**config.mk**
```make
export PLATFORM = ihp-sg13g2
export DESIGN_NAME = imu_frame_assembler_flat
export DESIGN_NICKNAME = d
export VERILOG_FILES = /design/src/rtl/imu_frame_if.sv /design/src/rtl/imu_frame_assembler.sv /design/src/flat_wrapper.sv
export SDC_FILE = /design/constraint.sdc
export NUM_CORES = 1
export LEC_CHECK = 0
export BUFFER_PORTS_ARGS = -buffer_cell sg13g2_buf_2
export CORE_ASPECT_RATIO = 0.9
export CORE_MARGIN = 20
export CORE_UTILIZATION = 58
export CTS_BUF_LIST = sg13g2_buf_8
export CTS_CLUSTER_SIZE = 7
export DETAILED_ROUTE_END_ITERATION = 10
export GPL_TIMING_DRIVEN = 0
export PLACE_DENSITY = 0.82
export SLEW_MARGIN = 25
export SYNTH_ARGS = -nofsm -noshare
export SYNTH_HDL_FRONTEND = slang
export SYNTH_SLANG_ARGS = --single-unit
```
**constraint.sdc**
```tcl
create_clock -name clk -period 1.2 [get_ports clk]
set_input_delay 0 -clock clk [delete_from_list [all_inputs] [get_ports clk]]
set_output_delay 0 -clock clk [all_outputs]
set_load 0.005 [all_outputs]
```
**src/rtl/imu_frame_if.sv**
```systemverilog
// Byte-stream input and assembled-sample output bundle for imu_frame_assembler.
// master = upstream sequencer/SPI side plus consumer, slave = the assembler.
interface imu_frame_if;
  logic               frame_start;
  logic               read_ready;
  logic [7:0]         read_data;
  logic signed [15:0] gyro_x;
  logic signed [15:0] gyro_y;
  logic signed [15:0] gyro_z;
  logic signed [15:0] accel_x;
  logic signed [15:0] accel_y;
  logic signed [15:0] accel_z;
  logic               sample_valid;
  logic               frame_error;
  logic [7:0]         error_count;

  modport master (
    output frame_start, read_ready, read_data,
    input  gyro_x, gyro_y, gyro_z, accel_x, accel_y, accel_z,
    input  sample_valid, frame_error, error_count
  );

  modport slave (
    input  frame_start, read_ready, read_data,
    output gyro_x, gyro_y, gyro_z, accel_x, accel_y, accel_z,
    output sample_valid, frame_error, error_count
  );
endinterface

```
**src/rtl/imu_frame_assembler.sv**
```systemverilog
// Assembles a 12-byte little-endian gyro+accel burst into six signed samples.
// Define IMU_FRAME_TIMEOUT_EN to abandon frames after TIMEOUT_CYCLES idle clocks.
//
// state   | meaning
// --------+-------------------------------------------------------------
// IDLE    | no frame open; stray bytes are ignored
// COLLECT | frame open; bytes land in shadow[index] until byte 11
module imu_frame_assembler #(
  parameter int unsigned TIMEOUT_CYCLES = 4096
) (
  input  logic        clk,
  input  logic        reset,
  imu_frame_if.slave  bus
);

  typedef enum logic {IDLE, COLLECT} state_t;

  state_t     state;
  logic [3:0] index;
  logic [7:0] shadow [0:10];
`ifdef IMU_FRAME_TIMEOUT_EN
  logic [15:0] timer;
`endif

  always_ff @(posedge clk or negedge reset) begin
    if (!reset) begin
      state            <= IDLE;
      index            <= 4'd0;
      for (int i = 0; i < 11; i++) shadow[i] <= 8'h00;
      bus.gyro_x       <= '0;
      bus.gyro_y       <= '0;
      bus.gyro_z       <= '0;
      bus.accel_x      <= '0;
      bus.accel_y      <= '0;
      bus.accel_z      <= '0;
      bus.sample_valid <= 1'b0;
      bus.frame_error  <= 1'b0;
      bus.error_count  <= 8'd0;
`ifdef IMU_FRAME_TIMEOUT_EN
      timer            <= 16'd0;
`endif
    end else begin
      bus.sample_valid <= 1'b0;
      bus.frame_error  <= 1'b0;
      if (bus.frame_start) begin
        // A coincident byte belongs to the new frame; only a non-empty old frame counts as an error.
        if (state == COLLECT && index != 4'd0) begin
          bus.frame_error <= 1'b1;
          if (bus.error_count != 8'hFF) bus.error_count <= bus.error_count + 8'd1;
        end
        state <= COLLECT;
`ifdef IMU_FRAME_TIMEOUT_EN
        timer <= 16'd0;
`endif
        if (bus.read_ready) begin
          shadow[0] <= bus.read_data;
          index     <= 4'd1;
        end else begin
          index     <= 4'd0;
        end
      end else if (state == COLLECT) begin
        if (bus.read_ready) begin
`ifdef IMU_FRAME_TIMEOUT_EN
          timer <= 16'd0;
`endif
          if (index == 4'd11) begin
            bus.gyro_x       <= {shadow[1], shadow[0]};
            bus.gyro_y       <= {shadow[3], shadow[2]};
            bus.gyro_z       <= {shadow[5], shadow[4]};
            bus.accel_x      <= {shadow[7], shadow[6]};
            bus.accel_y      <= {shadow[9], shadow[8]};
            bus.accel_z      <= {bus.read_data, shadow[10]};
            bus.sample_valid <= 1'b1;
            state            <= IDLE;
            index            <= 4'd0;
          end else begin
            shadow[index] <= bus.read_data;
            index         <= index + 4'd1;
          end
        end
`ifdef IMU_FRAME_TIMEOUT_EN
        // Expiry lands on the TIMEOUT_CYCLES-th consecutive idle clock; a byte on that clock wins.
        else if (timer == 16'(TIMEOUT_CYCLES - 1)) begin
          bus.frame_error <= 1'b1;
          if (bus.error_count != 8'hFF) bus.error_count <= bus.error_count + 8'd1;
          state <= IDLE;
          index <= 4'd0;
          timer <= 16'd0;
        end else begin
          timer <= timer + 16'd1;
        end
`endif
      end
    end
  end

endmodule

```
**src/flat_wrapper.sv**
```systemverilog
// flat-port wrapper written by rule: the top's interface ports become plain ports
module imu_frame_assembler_flat 
#(
  parameter int unsigned TIMEOUT_CYCLES = 4096
)
  (clk, reset, bus_frame_start, bus_read_ready, bus_read_data, bus_gyro_x, bus_gyro_y, bus_gyro_z, bus_accel_x, bus_accel_y, bus_accel_z, bus_sample_valid, bus_frame_error, bus_error_count);
  imu_frame_if bus_i ();
  input  logic clk;
  input  logic reset;
  input wire logic [$bits(bus_i.frame_start)-1:0] bus_frame_start;
  input wire logic [$bits(bus_i.read_ready)-1:0] bus_read_ready;
  input wire logic [$bits(bus_i.read_data)-1:0] bus_read_data;
  output wire logic [$bits(bus_i.gyro_x)-1:0] bus_gyro_x;
  output wire logic [$bits(bus_i.gyro_y)-1:0] bus_gyro_y;
  output wire logic [$bits(bus_i.gyro_z)-1:0] bus_gyro_z;
  output wire logic [$bits(bus_i.accel_x)-1:0] bus_accel_x;
  output wire logic [$bits(bus_i.accel_y)-1:0] bus_accel_y;
  output wire logic [$bits(bus_i.accel_z)-1:0] bus_accel_z;
  output wire logic [$bits(bus_i.sample_valid)-1:0] bus_sample_valid;
  output wire logic [$bits(bus_i.frame_error)-1:0] bus_frame_error;
  output wire logic [$bits(bus_i.error_count)-1:0] bus_error_count;
  assign bus_i.frame_start = bus_frame_start;
  assign bus_i.read_ready = bus_read_ready;
  assign bus_i.read_data = bus_read_data;
  assign bus_gyro_x = bus_i.gyro_x;
  assign bus_gyro_y = bus_i.gyro_y;
  assign bus_gyro_z = bus_i.gyro_z;
  assign bus_accel_x = bus_i.accel_x;
  assign bus_accel_y = bus_i.accel_y;
  assign bus_accel_z = bus_i.accel_z;
  assign bus_sample_valid = bus_i.sample_valid;
  assign bus_frame_error = bus_i.frame_error;
  assign bus_error_count = bus_i.error_count;
  imu_frame_assembler #(.TIMEOUT_CYCLES(TIMEOUT_CYCLES)) u_core (.clk(clk), .reset(reset), .bus(bus_i));
endmodule
```
==> results of run 1 <==
[layer usage]
metal	part of all wire, %	vias to the layer above
Metal1	-	2418
Metal2	54	2254
Metal3	45	64
Metal4	1.3	0
Metal5	0	-
[synth_stat cells (2+ instances only)]
cell	n
nor2_1	4
nor3_1	2
buf_16	4
nor4_2	6
buf_8	15
nand2_1	4
nor3_2	6
o21ai_1	3
a21o_1	2
buf_1	9
nand2b_1	5
and4_1	3
inv_1	5
nand4_1	2
buf_2	2
nand3_1	4
mux2_1	190
and2_1	5
dfrbpq_1	199
buf_4	9
a21oi_1	6
[worst max path at each step]
stage | from | end | slack, ns | cells past startpoint
6_report | u_core.index[3]$_DFFE_PN0P_ | u_core.bus.gyro_z[7]$_DFFE_PN0P_ | 0.04 | 7
5_1_grt | u_core.index[0]$_DFFE_PN0P_ | u_core.shadow[65]$_DFFE_PN0P_ | 0.002 | 6
4_1_cts | u_core.index[2]$_DFFE_PN0P_ | u_core.bus.accel_z[14]$_DFFE_PN0P_ | -0.02 | 9
3_5_place_dp | u_core.index[1]$_DFFE_PN0P_ | u_core.bus.accel_y[10]$_DFFE_PN0P_ | -0.96 | 10
3_3_place_gp | reset | u_core.shadow[26]$_DFFE_PN0P_ | -1.28 | 1
2_1_floorplan | u_core.state$_DFF_PN0_ | u_core.shadow[48]$_DFFE_PN0P_ | 0.15 | 6
[power by group]
| part | switching (uW) | total, uW | internal (uW) |
|---|---|---|---|
| Combinational | 364 | 810 | 445 |
| Sequential | 250 | 9970 | 9720 |
| Clock | 1820 | 4830 | 3010 |
| Total | 2440 | 15600 | 13200 |
[sequential cells by signal, indices dropped and copies added (netlist names)]
name and cells:
u_core.bus.gyro_y 16, u_core.bus.accel_x 16, u_core.bus.error_count 8, u_core.index 4, u_core.shadow 88, u_core.state 1, u_core.bus.frame_error 1, u_core.bus.gyro_x 16
u_core.bus.accel_z 16, u_core.bus.sample_valid 1, u_core.bus.gyro_z 16, u_core.bus.accel_y 16
[final cells by class]
type | instances | area [um^2] | area share, %
multi-input cells | 252 | 4180 | 23.4
flip-flops and latches | 199 | 9760 | 54.6
clock inverters | 7 | 38.1 | 0.213
plain buffers | 34 | 659 | 3.68
repair buffers | 200 | 2070 | 11.6
inverters | 5 | 27.2 | 0.152
clock buffers | 49 | 1160 | 6.46
[repair_timing]
item / 4_1_cts / 5_1_grt
pin swaps: 7 / 2
hold buffers: 12 / 0
resized for setup: 46 / 6
hold endpoints to repair: 22 / 0
setup buffers: 16 / 2
setup endpoints to repair: 186 / 144
[critical path: stages, from the launching register on]
cell	delay, ns
dfrbpq_2	0.22
buf_16	0.09
nand2b_2	0.05
nor3_2	0.12
buf_8	0.14
buf_8	0.09
buf_2	0.14
mux2_1	0.19
[through the flow]
step	TNS [ns]	setup WS (ns)	std cells	hold slack (ns)	utilization, %
final	0	0.0387	746	0.0744	72.4
after global routing	0	0.00201	746	0.0715	72.4
after CTS	-0.217	-0.0234	747	0.0518	72.6
after detailed placement	-68.07	-0.960	669	0.118	65.5
after global placement	-242.65	-1.28	610	0.131	63.8
after floorplan	0	0.147	495	0.0970	-
[cell families (layout without fill, tap and decap cells)]
family	count (synthesis)	count (layout)	synth area share, %
xor gates and xnor gates	1	1	0.0987
muxes	190	190	23.4
buffers and inverters	44	295	5.28
AOI/OAI and AO/OA	13	13	0.901
and+or+nand+nor	48	48	3.97
DFF	199	199	66.3
==> metrics.csv, run 1 <==
metric,value,unit
WL Metal2,15100,um
Avg Inst Size Synth,29.7,um^2
num tapcells,0,
DRC violations left,0,
syn_nets,507,
Die Ht,191,um
Syn Inst Count,495,
vias in the first global route,5223,
Clock Tree Buf Depth,3,
r2r setup slk,0.04,ns
post-synth top area cell,dfrbpq_1,
final period utilization,96.8,%
Pins Over Slew Limit,0,
Leak,0.594,uW
Core Box Area,24700,um^2
RSZ-0062 raised after global routing,false,
Slew @ Worst Pin,0.386,ns
Final min period,1.16,ns
crit-path max FO,8,
wire length of the first global-routing pass,41600,um
design area,17900,um^2
dpl hpwl,19900,um
register area share after synthesis,66.3,%
Hold WC Path Type,input pin to asynchronous set/reset pin,
Cell variety after synth,31,
failing checks,max-fanout violations,
Worst R2R End,u_core.bus.gyro_z[7]$_DFFE_PN0P_,
share of the synthesized area in the top cell type,66.3,%
Most Crowded Layer GR,Metal2,
clk_skew,0.00916,ns
"Top FF cell, synth",dfrbpq_1,
Max VDD drop,11.4,mV
Final ANT Viol Nets,0,
Num CTS Buffers,49,
synthesis-stage register bit count,199,
drt pass-1 iters,4,
Final nets,753,
most frequent cells in the layout,"195 x dfrbpq_1, 190 x mux2_1, 122 x buf_2",
cell row count,39,
clock tree sinks,199,
synthesized area,14700,um^2
Overflow after GRT,0,
CTS H-tree lvls,5,
overall power,15600,uW
post-DR wirelength/cell,37.4,um
max-fanout violation count,1,
vias post-DR,4736,
placed instance area,16200,um^2
crit path capture type,flop,
share of layout cells above drive strength 1,30.2,%
PwrDens,873,nW/um^2
FF-to-FF path depth,7,
P&R area growth vs syn,21.6,%
Max Cap Violations,0,
Clock Latency Late Sink,0.31,ns
initial antenna violation count,0,
die width,208,um
RD Place Congestion,0.507,
"most common cell after layout, fill and taps aside",dfrbpq_1,
DR WL Metal4,373,um
Fin. Hold Viols,0,
port buffer count,115,
Worst EP required,1.38,ns
Max Freq,861,MHz
Initial Util,59.5,%
pin count of the biggest net entering global routing,17,
run status,"finished, violations left",
Ant. Diodes,0,
Clock Pin Slew Worst Setup and Hold Paths,0.03,ns
Metal4 Resource Use GR,0,%
Crit Path Class,flop to flop,
CTS tree,done,
synth warn,1,
grt Metal2 use,23.3,%
slew margin rel.,84.6,%
Crit Reg-Reg Startpoint,u_core.index[3]$_DFFE_PN0P_,
Vias/cell,6.35,
wire length on Metal3,12400,um
"top cells by area, synth","dfrbpq_1 66%, mux2_1 23%, buf_8 2.4%, buf_16 1.2%, buf_4 0.89%",
CP Data Arrival Time,1.34,ns
Routed WL,27900,um
overall routing resource usage,9.45,%
die area,39700,um^2
Final setup viols,0,
Clock Tree Root,buf_8,
Metal3 usage,15.3,%
Startpoint Class,flop,
fillers,919,
DRT iter0 DRCs,221,
Top Ports,118,
Note: power is estimated with default switching activity, not from simulation.
==> run 2, diff against run 1 <==
- ABC_AREA: not set -> 1
- HOLD_SLACK_MARGIN: not set -> 0.1
- SLEW_MARGIN: 25 -> 20
==> run 2 against run 1 <==
The run ends with max-fanout violations, negative setup slack unresolved. Die area shrank 0.89%. Power shrank 0.83%. Register-to-register slack worse by 0.11 ns. Worst setup slack got worse by 0.11 ns. Maximum frequency down 8.5%. Final cell count rose by 27%. Combinational power fell by 1%. Synthesized cell count grew 30%. Highest routed layer unchanged. Clock-buffer cell count is the same.
==> metrics.csv, run 2 <==
metric,value,unit
run status,"finished, violations left",
failing checks,"max-fanout violations, negative setup slack",
dpl hpwl,21000,um
post-synth top area cell,dfrbpq_1,
clk_skew,0.00548,ns
wire length of the first global-routing pass,43500,um
"Top FF cell, synth",dfrbpq_1,
Initial Util,59.2,%
CTS H-tree lvls,5,
clock tree sinks,199,
Routed WL,29300,um
Clk pwr share,31.3,%
share of layout cells above drive strength 1,27.2,%
WL Metal2,15700,um
CP Data Arrival Time,1.46,ns
Clock Latency Late Sink,0.31,ns
post-DR wirelength/cell,30.8,um
die area,39400,um^2
Startpoint Class,flop,
Placed Cells,828,
Clock Tree Buf Depth,3,
Avg Inst Size Synth,22.6,um^2
final std cells w/o fill,950,
share of the synthesized area in the top cell type,67.0,%
Final min period,1.27,ns
Final TNS setup,-0.729,ns
vias in the first global route,5962,
DRT iter0 DRCs,330,
part of the power in combinational logic,5.2,%
DRC violations left,0,
Max Cap Violations,0,
initial antenna violation count,0,
"most common cell after layout, fill and taps aside",dfrbpq_1,
Max VDD drop,17.7,mV
Critical path origin,u_core.index[0]$_DFFE_PN0P_,
Reg power frac,63.6,%
Pins Over Slew Limit,0,
slew margin rel.,86.1,%
Net Switching,2510,uW
pin count of the biggest net entering global routing,17,
die width,207,um
vias post-DR,5745,
crit-path max FO,8,
Top Ports,118,
"top cells by area, synth","dfrbpq_1 67%, mux2_1 11%, nand2_1 6.3%, o21ai_1 5.7%, buf_4 1.8%",
CTS tree,done,
Vias/cell,6.05,
placed instance area,16100,um^2
Clock Pin Slew Worst Setup and Hold Paths,0.03,ns
RSZ-0062 raised after global routing,true,
final core occ,75.0,%
Final setup viols,24,
Syn Inst Count,642,
Overflow after GRT,0,
Cell variety after synth,25,
PwrDens,840,nW/um^2
Final ANT Viol Nets,0,
register area share after synthesis,67.0,%
synthesized area,14500,um^2
Worst R2R End,u_core.shadow[85]$_DFFE_PN0P_,
final worst slack,-0.0685,ns
Internal,13000,uW
Crit Reg-Reg Startpoint,u_core.index[0]$_DFFE_PN0P_,
Leak,0.548,uW
Die Ht,190,um
Top reg by flops,u_core.shadow,
final period utilization,106,%
cell row count,39,
Max Freq,788,MHz
Hold WC Path Type,input pin to asynchronous set/reset pin,
FF-to-FF path depth,11,
"count leader, synth",dfrbpq_1,
port buffer count,117,
Final nets,957,
design area,18400,um^2
crit path capture type,flop,
syn_nets,654,
P&R area growth vs syn,26.7,%
max-fanout violation count,1,
synth cell count leaders,"199 x dfrbpq_1, 126 x nand2_1, 92 x o21ai_1",
RD Place Congestion,0.528,
Clock Tree Root,buf_8,
overall routing resource usage,9.76,%
wire length on Metal3,12900,um
Core Box Area,24600,um^2
max reg flops,88,
Crit Path Class,flop to flop,
Slew @ Worst Pin,0.349,ns
DR WL Metal4,693,um
synthesis-stage register bit count,199,
num tapcells,0,
most frequent cells in the layout,"195 x dfrbpq_1, 136 x buf_2, 119 x nand2_1",
Fin. Hold Viols,0,
Net Sw Frac,16.2,%
synth warn,1,
pre-CTS setup slack,-0.577,ns
Ant. Diodes,0,
r2r setup slk,-0.07,ns
drt pass-1 iters,4,
Num CTS Buffers,49,
Worst EP required,1.39,ns
==> run 2: cell count changes in the layout (fill, tap and decap cells not counted), sizes merged, moves of 14 or more <==
cell,delta
nand2,+126
o21ai,+89
inv,+18
buf,+62
nand3,+24
mux2,-102
nor2,+14
==> run 2: worst max path at each step <==
stage	slack (ns)	endpoint	cells after the start
2_1_floorplan	0.18	u_core.bus.accel_x[2]$_DFFE_PN0P_	9
3_3_place_gp	-1.28	u_core.bus.accel_x[5]$_DFFE_PN0P_	1
3_5_place_dp	-0.58	u_core.bus.accel_x[4]$_DFFE_PN0P_	11
4_1_cts	0.001	u_core.shadow[37]$_DFFE_PN0P_	9
5_1_grt	-0.15	u_core.bus.error_count[6]$_DFFE_PN0P_	9
6_report	-0.07	u_core.shadow[85]$_DFFE_PN0P_	11
==> run 2: repair_timing <==
item,CTS,global route
gates resized for setup,41,45
hold buffers,14,0
setup buffers,22,31
setup endpoints to repair,162,153
hold endpoints to repair,35,0
pin swaps,2,9
==> run 2: area by class of cell <==
class                           instances  area, um^2
Buffer                                 46         735
Clock buffer                           49        1160
Clock inverter                          7        38.1
Fill cell                             925        6130
Inverter                               23         132
Multi-Input combinational cell        374        4020
Sequential cell                       199        9760
Timing Repair Buffer                  252        2590
==> run 2: per-stage QoR <==
step	total power [uW]	hold WS, ns
CTS	15400	0.215
global placement	10500	0.206
detailed placement	10600	0.212
global route	15900	0.235
floorplan	10200	0.0970
finish	15500	0.215
==> run 2: metal layers <==
metal / global-route usage, % / vias to the layer above / share of wire, %
Metal5: 0 / - / 0
Metal3: 15.8 / 132 / 44
Metal1: - / 2926 / -
Metal4: 0.0678 / 0 / 2.4
Metal2: 24.1 / 2687 / 54
==> run 2: power by group through the flow <==
| stage | sequential, uW | clock, uW | combinational [uW] |
|---|---|---|---|
| detailed placement | 9910 | 0 | 691 |
| CTS | 9840 | 4850 | 742 |
| global route | 9870 | 5120 | 889 |
| finish | 9840 | 4840 | 798 |
| global placement | 9940 | 0 | 603 |
| floorplan | 9860 | 0 | 375 |
==> run 2: logic make-up after synthesis <==
family | share of synthesized area, %
buffers and inverters | 5.58
AO/OA/AOI/OAI | 6.03
AND/OR/NAND/NOR | 10.1
multiplexers | 11.0
XOR/XNOR | 0.299
flip-flops | 67.0
==> run 2: worst max-delay path, cell delays in order (launching register included) <==
cell      delay (ns)
dfrbpq_2        0.19
buf_1           0.13
nor2_2          0.15
nand2_1         0.07
nand2_1         0.06
nand3_1         0.10
buf_2           0.12
buf_8           0.09
nand2_2         0.04
buf_4           0.11
nand2_1         0.05
nand2_1         0.03
==> run 3, diff against run 2 <==
- MAX_ROUTING_LAYER: not set -> Metal4
==> run 3 against run 2 <==
The run still ends with max-fanout violations, negative setup slack unresolved. Wire length hardly changed. Global-route usage is 3.7 points higher. Critical path depth is 1 higher. Critical endpoint is now u_core.shadow[80]$_DFFE_PN0P_. Largest power group unchanged. Highest routed layer unchanged.
==> metrics.csv, run 3 (synthesis gave the netlist of run 2 again) <==
metric,value,unit
fillers,922,
Startpoint Class,flop,
RD Place Congestion,0.656,
Clock Pin Slew Worst Setup and Hold Paths,0.03,ns
Top reg by flops,u_core.shadow,
Critical path origin,u_core.index[0]$_DFFE_PN0P_,
Hold WC Path Type,input pin to asynchronous set/reset pin,
crit path cell chain,"nand2_2, inv_4, nand3_1, buf_1, buf_1, nand3_1, buf_2, buf_8, nand2_2, buf_4, nand2_1, nand2_1",
Slew @ Worst Pin,0.339,ns
placed instance area,16100,um^2
Die Ht,190,um
Routed WL,29300,um
Max Cap Violations,0,
Net Sw Frac,16.2,%
run status,"finished, violations left",
Overflow after GRT,0,
CP Data Arrival Time,1.42,ns
Leak,0.549,uW
crit path capture type,flop,
Final nets,955,
Crit Reg-Reg Startpoint,u_core.index[0]$_DFFE_PN0P_,
wire length of the first global-routing pass,43600,um
crit-path max FO,8,
Max VDD drop,17.8,mV
Worst EP required,1.39,ns
max-fanout violation count,1,
Pins Over Slew Limit,0,
initial antenna violation count,0,
vias post-DR,5739,
Clk pwr share,31.3,%
Max Freq,813,MHz
design area,18400,um^2
cell row count,39,
hold slack final,0.218,ns
Core Box Area,24600,um^2
P&R area growth vs syn,26.6,%
Crit Path Class,flop to flop,
pin count of the biggest net entering global routing,17,
clk_skew,0.00537,ns
DR WL Metal4,766,um
Num CTS Buffers,49,
Clock Tree Root,buf_8,
DRC violations left,0,
final worst slack,-0.0294,ns
"most common cell after layout, fill and taps aside",dfrbpq_1,
RSZ-0062 raised after global routing,true,
drt pass-1 iters,4,
max reg flops,88,
slew margin rel.,86.5,%
Internal,13000,uW
post-DR wirelength/cell,30.9,um
port buffer count,117,
Clock Latency Late Sink,0.31,ns
Worst path max stage delay,0.20,ns
vias in the first global route,5977,
Ant. Diodes,0,
Net Switching,2500,uW
clock tree sinks,199,
slowest CP cell,dfrbpq_2,
overall routing resource usage,13.5,%
Final setup viols,33,
Initial Util,59.2,%
die area,39400,um^2
Reg power frac,63.6,%
CTS H-tree lvls,5,
Max Used Layer,Metal4,
DRT iter0 DRCs,305,
Vias/cell,6.05,
Clock Tree Buf Depth,3,
wire length on Metal3,12900,um
WL Metal2,15600,um
dpl hpwl,21000,um
share of layout cells above drive strength 1,27.2,%
final period utilization,102,%
CTS tree,done,
failing checks,"max-fanout violations, negative setup slack",
Final min period,1.23,ns
most frequent cells in the layout,"195 x dfrbpq_1, 136 x buf_2, 119 x nand2_1",
Top Ports,118,
part of the power in combinational logic,5.1,%
Fin. Hold Viols,0,
die width,207,um
Final ANT Viol Nets,0,
num tapcells,0,
PwrDens,841,nW/um^2
[run 3: cell types whose count changed in the layout (fill, tap and decap cells not counted), sizes merged]
cell  delta
buf      -2
[run 3: final timing paths]
kind | end | slack, ns | cells after the start
worst max-delay path | u_core.shadow[80]$_DFFE_PN0P_ | -0.03 | 12
worst min-delay path | u_core.bus.gyro_y[7]$_DFFE_PN0P_ | 0.22 | 3
worst max register to register | u_core.shadow[80]$_DFFE_PN0P_ | -0.03 | 12
worst min register to register | u_core.shadow[32]$_DFFE_PN0P_ | 0.29 | 2
max in group asynchronous | u_core.bus.accel_z[2]$_DFFE_PN0P_ | 0.27 | 6
min in group clk | u_core.shadow[13]$_DFFE_PN0P_ | 0.28 | 4
[run 3: cell type report]
type,instances,area (um^2),area share [%]
flip-flops and latches,199,9760,53.0
multi-input cells,374,4020,21.8
repair buffers,250,2570,14.0
clock buffers,49,1160,6.28
plain buffers,46,735,3.99
inverters,23,132,0.719
clock inverters,7,38.1,0.207
[run 3: per-stage QoR]
stage               setup TNS (ns)  setup slack, ns  total power (uW)  std cells  util [%]
floorplan                        0            0.182             10200        642         -
global placement           -245.61            -1.28             10500        759      63.5
detailed placement          -30.53           -0.577             10600        828      65.6
CTS                              0          0.00128             15400        920      72.9
global route                 -3.09          -0.0885             15900        948      75.0
finish                      -0.338          -0.0294             15500        948      75.0
[run 3: critical path, delay by kind of cell (launching register included)]
family                 cells  cell delay [ns]
buffers and inverters      6             0.51
AND/OR/NAND/NOR            6             0.40
flip-flops                 1             0.20
[run 3: what timing repair did]
item / 4_1_cts / 5_1_grt
hold buffers: 14 / 0
setup endpoints to repair: 162 / 152
setup buffers: 22 / 29
resized for setup: 41 / 45
pin swaps: 2 / 9
endpoints found under the hold margin: 35 / 0
[run 3: per-layer routing]
layer / vias to the layer above / track usage [%]
Metal1: 2925 / -
Metal2: 2681 / 24.1
Metal3: 133 / 15.8
Metal4: 0 / 0.0678
Metal5: - / -
[run 3: power groups by stage]
stage	Sequential (uW)	Clock, uW	Combinational, uW
after floorplan	9860	0	375
after global placement	9940	0	603
after detailed placement	9910	0	691
after CTS	9840	4850	742
after global routing	9870	5130	888
final	9840	4840	797
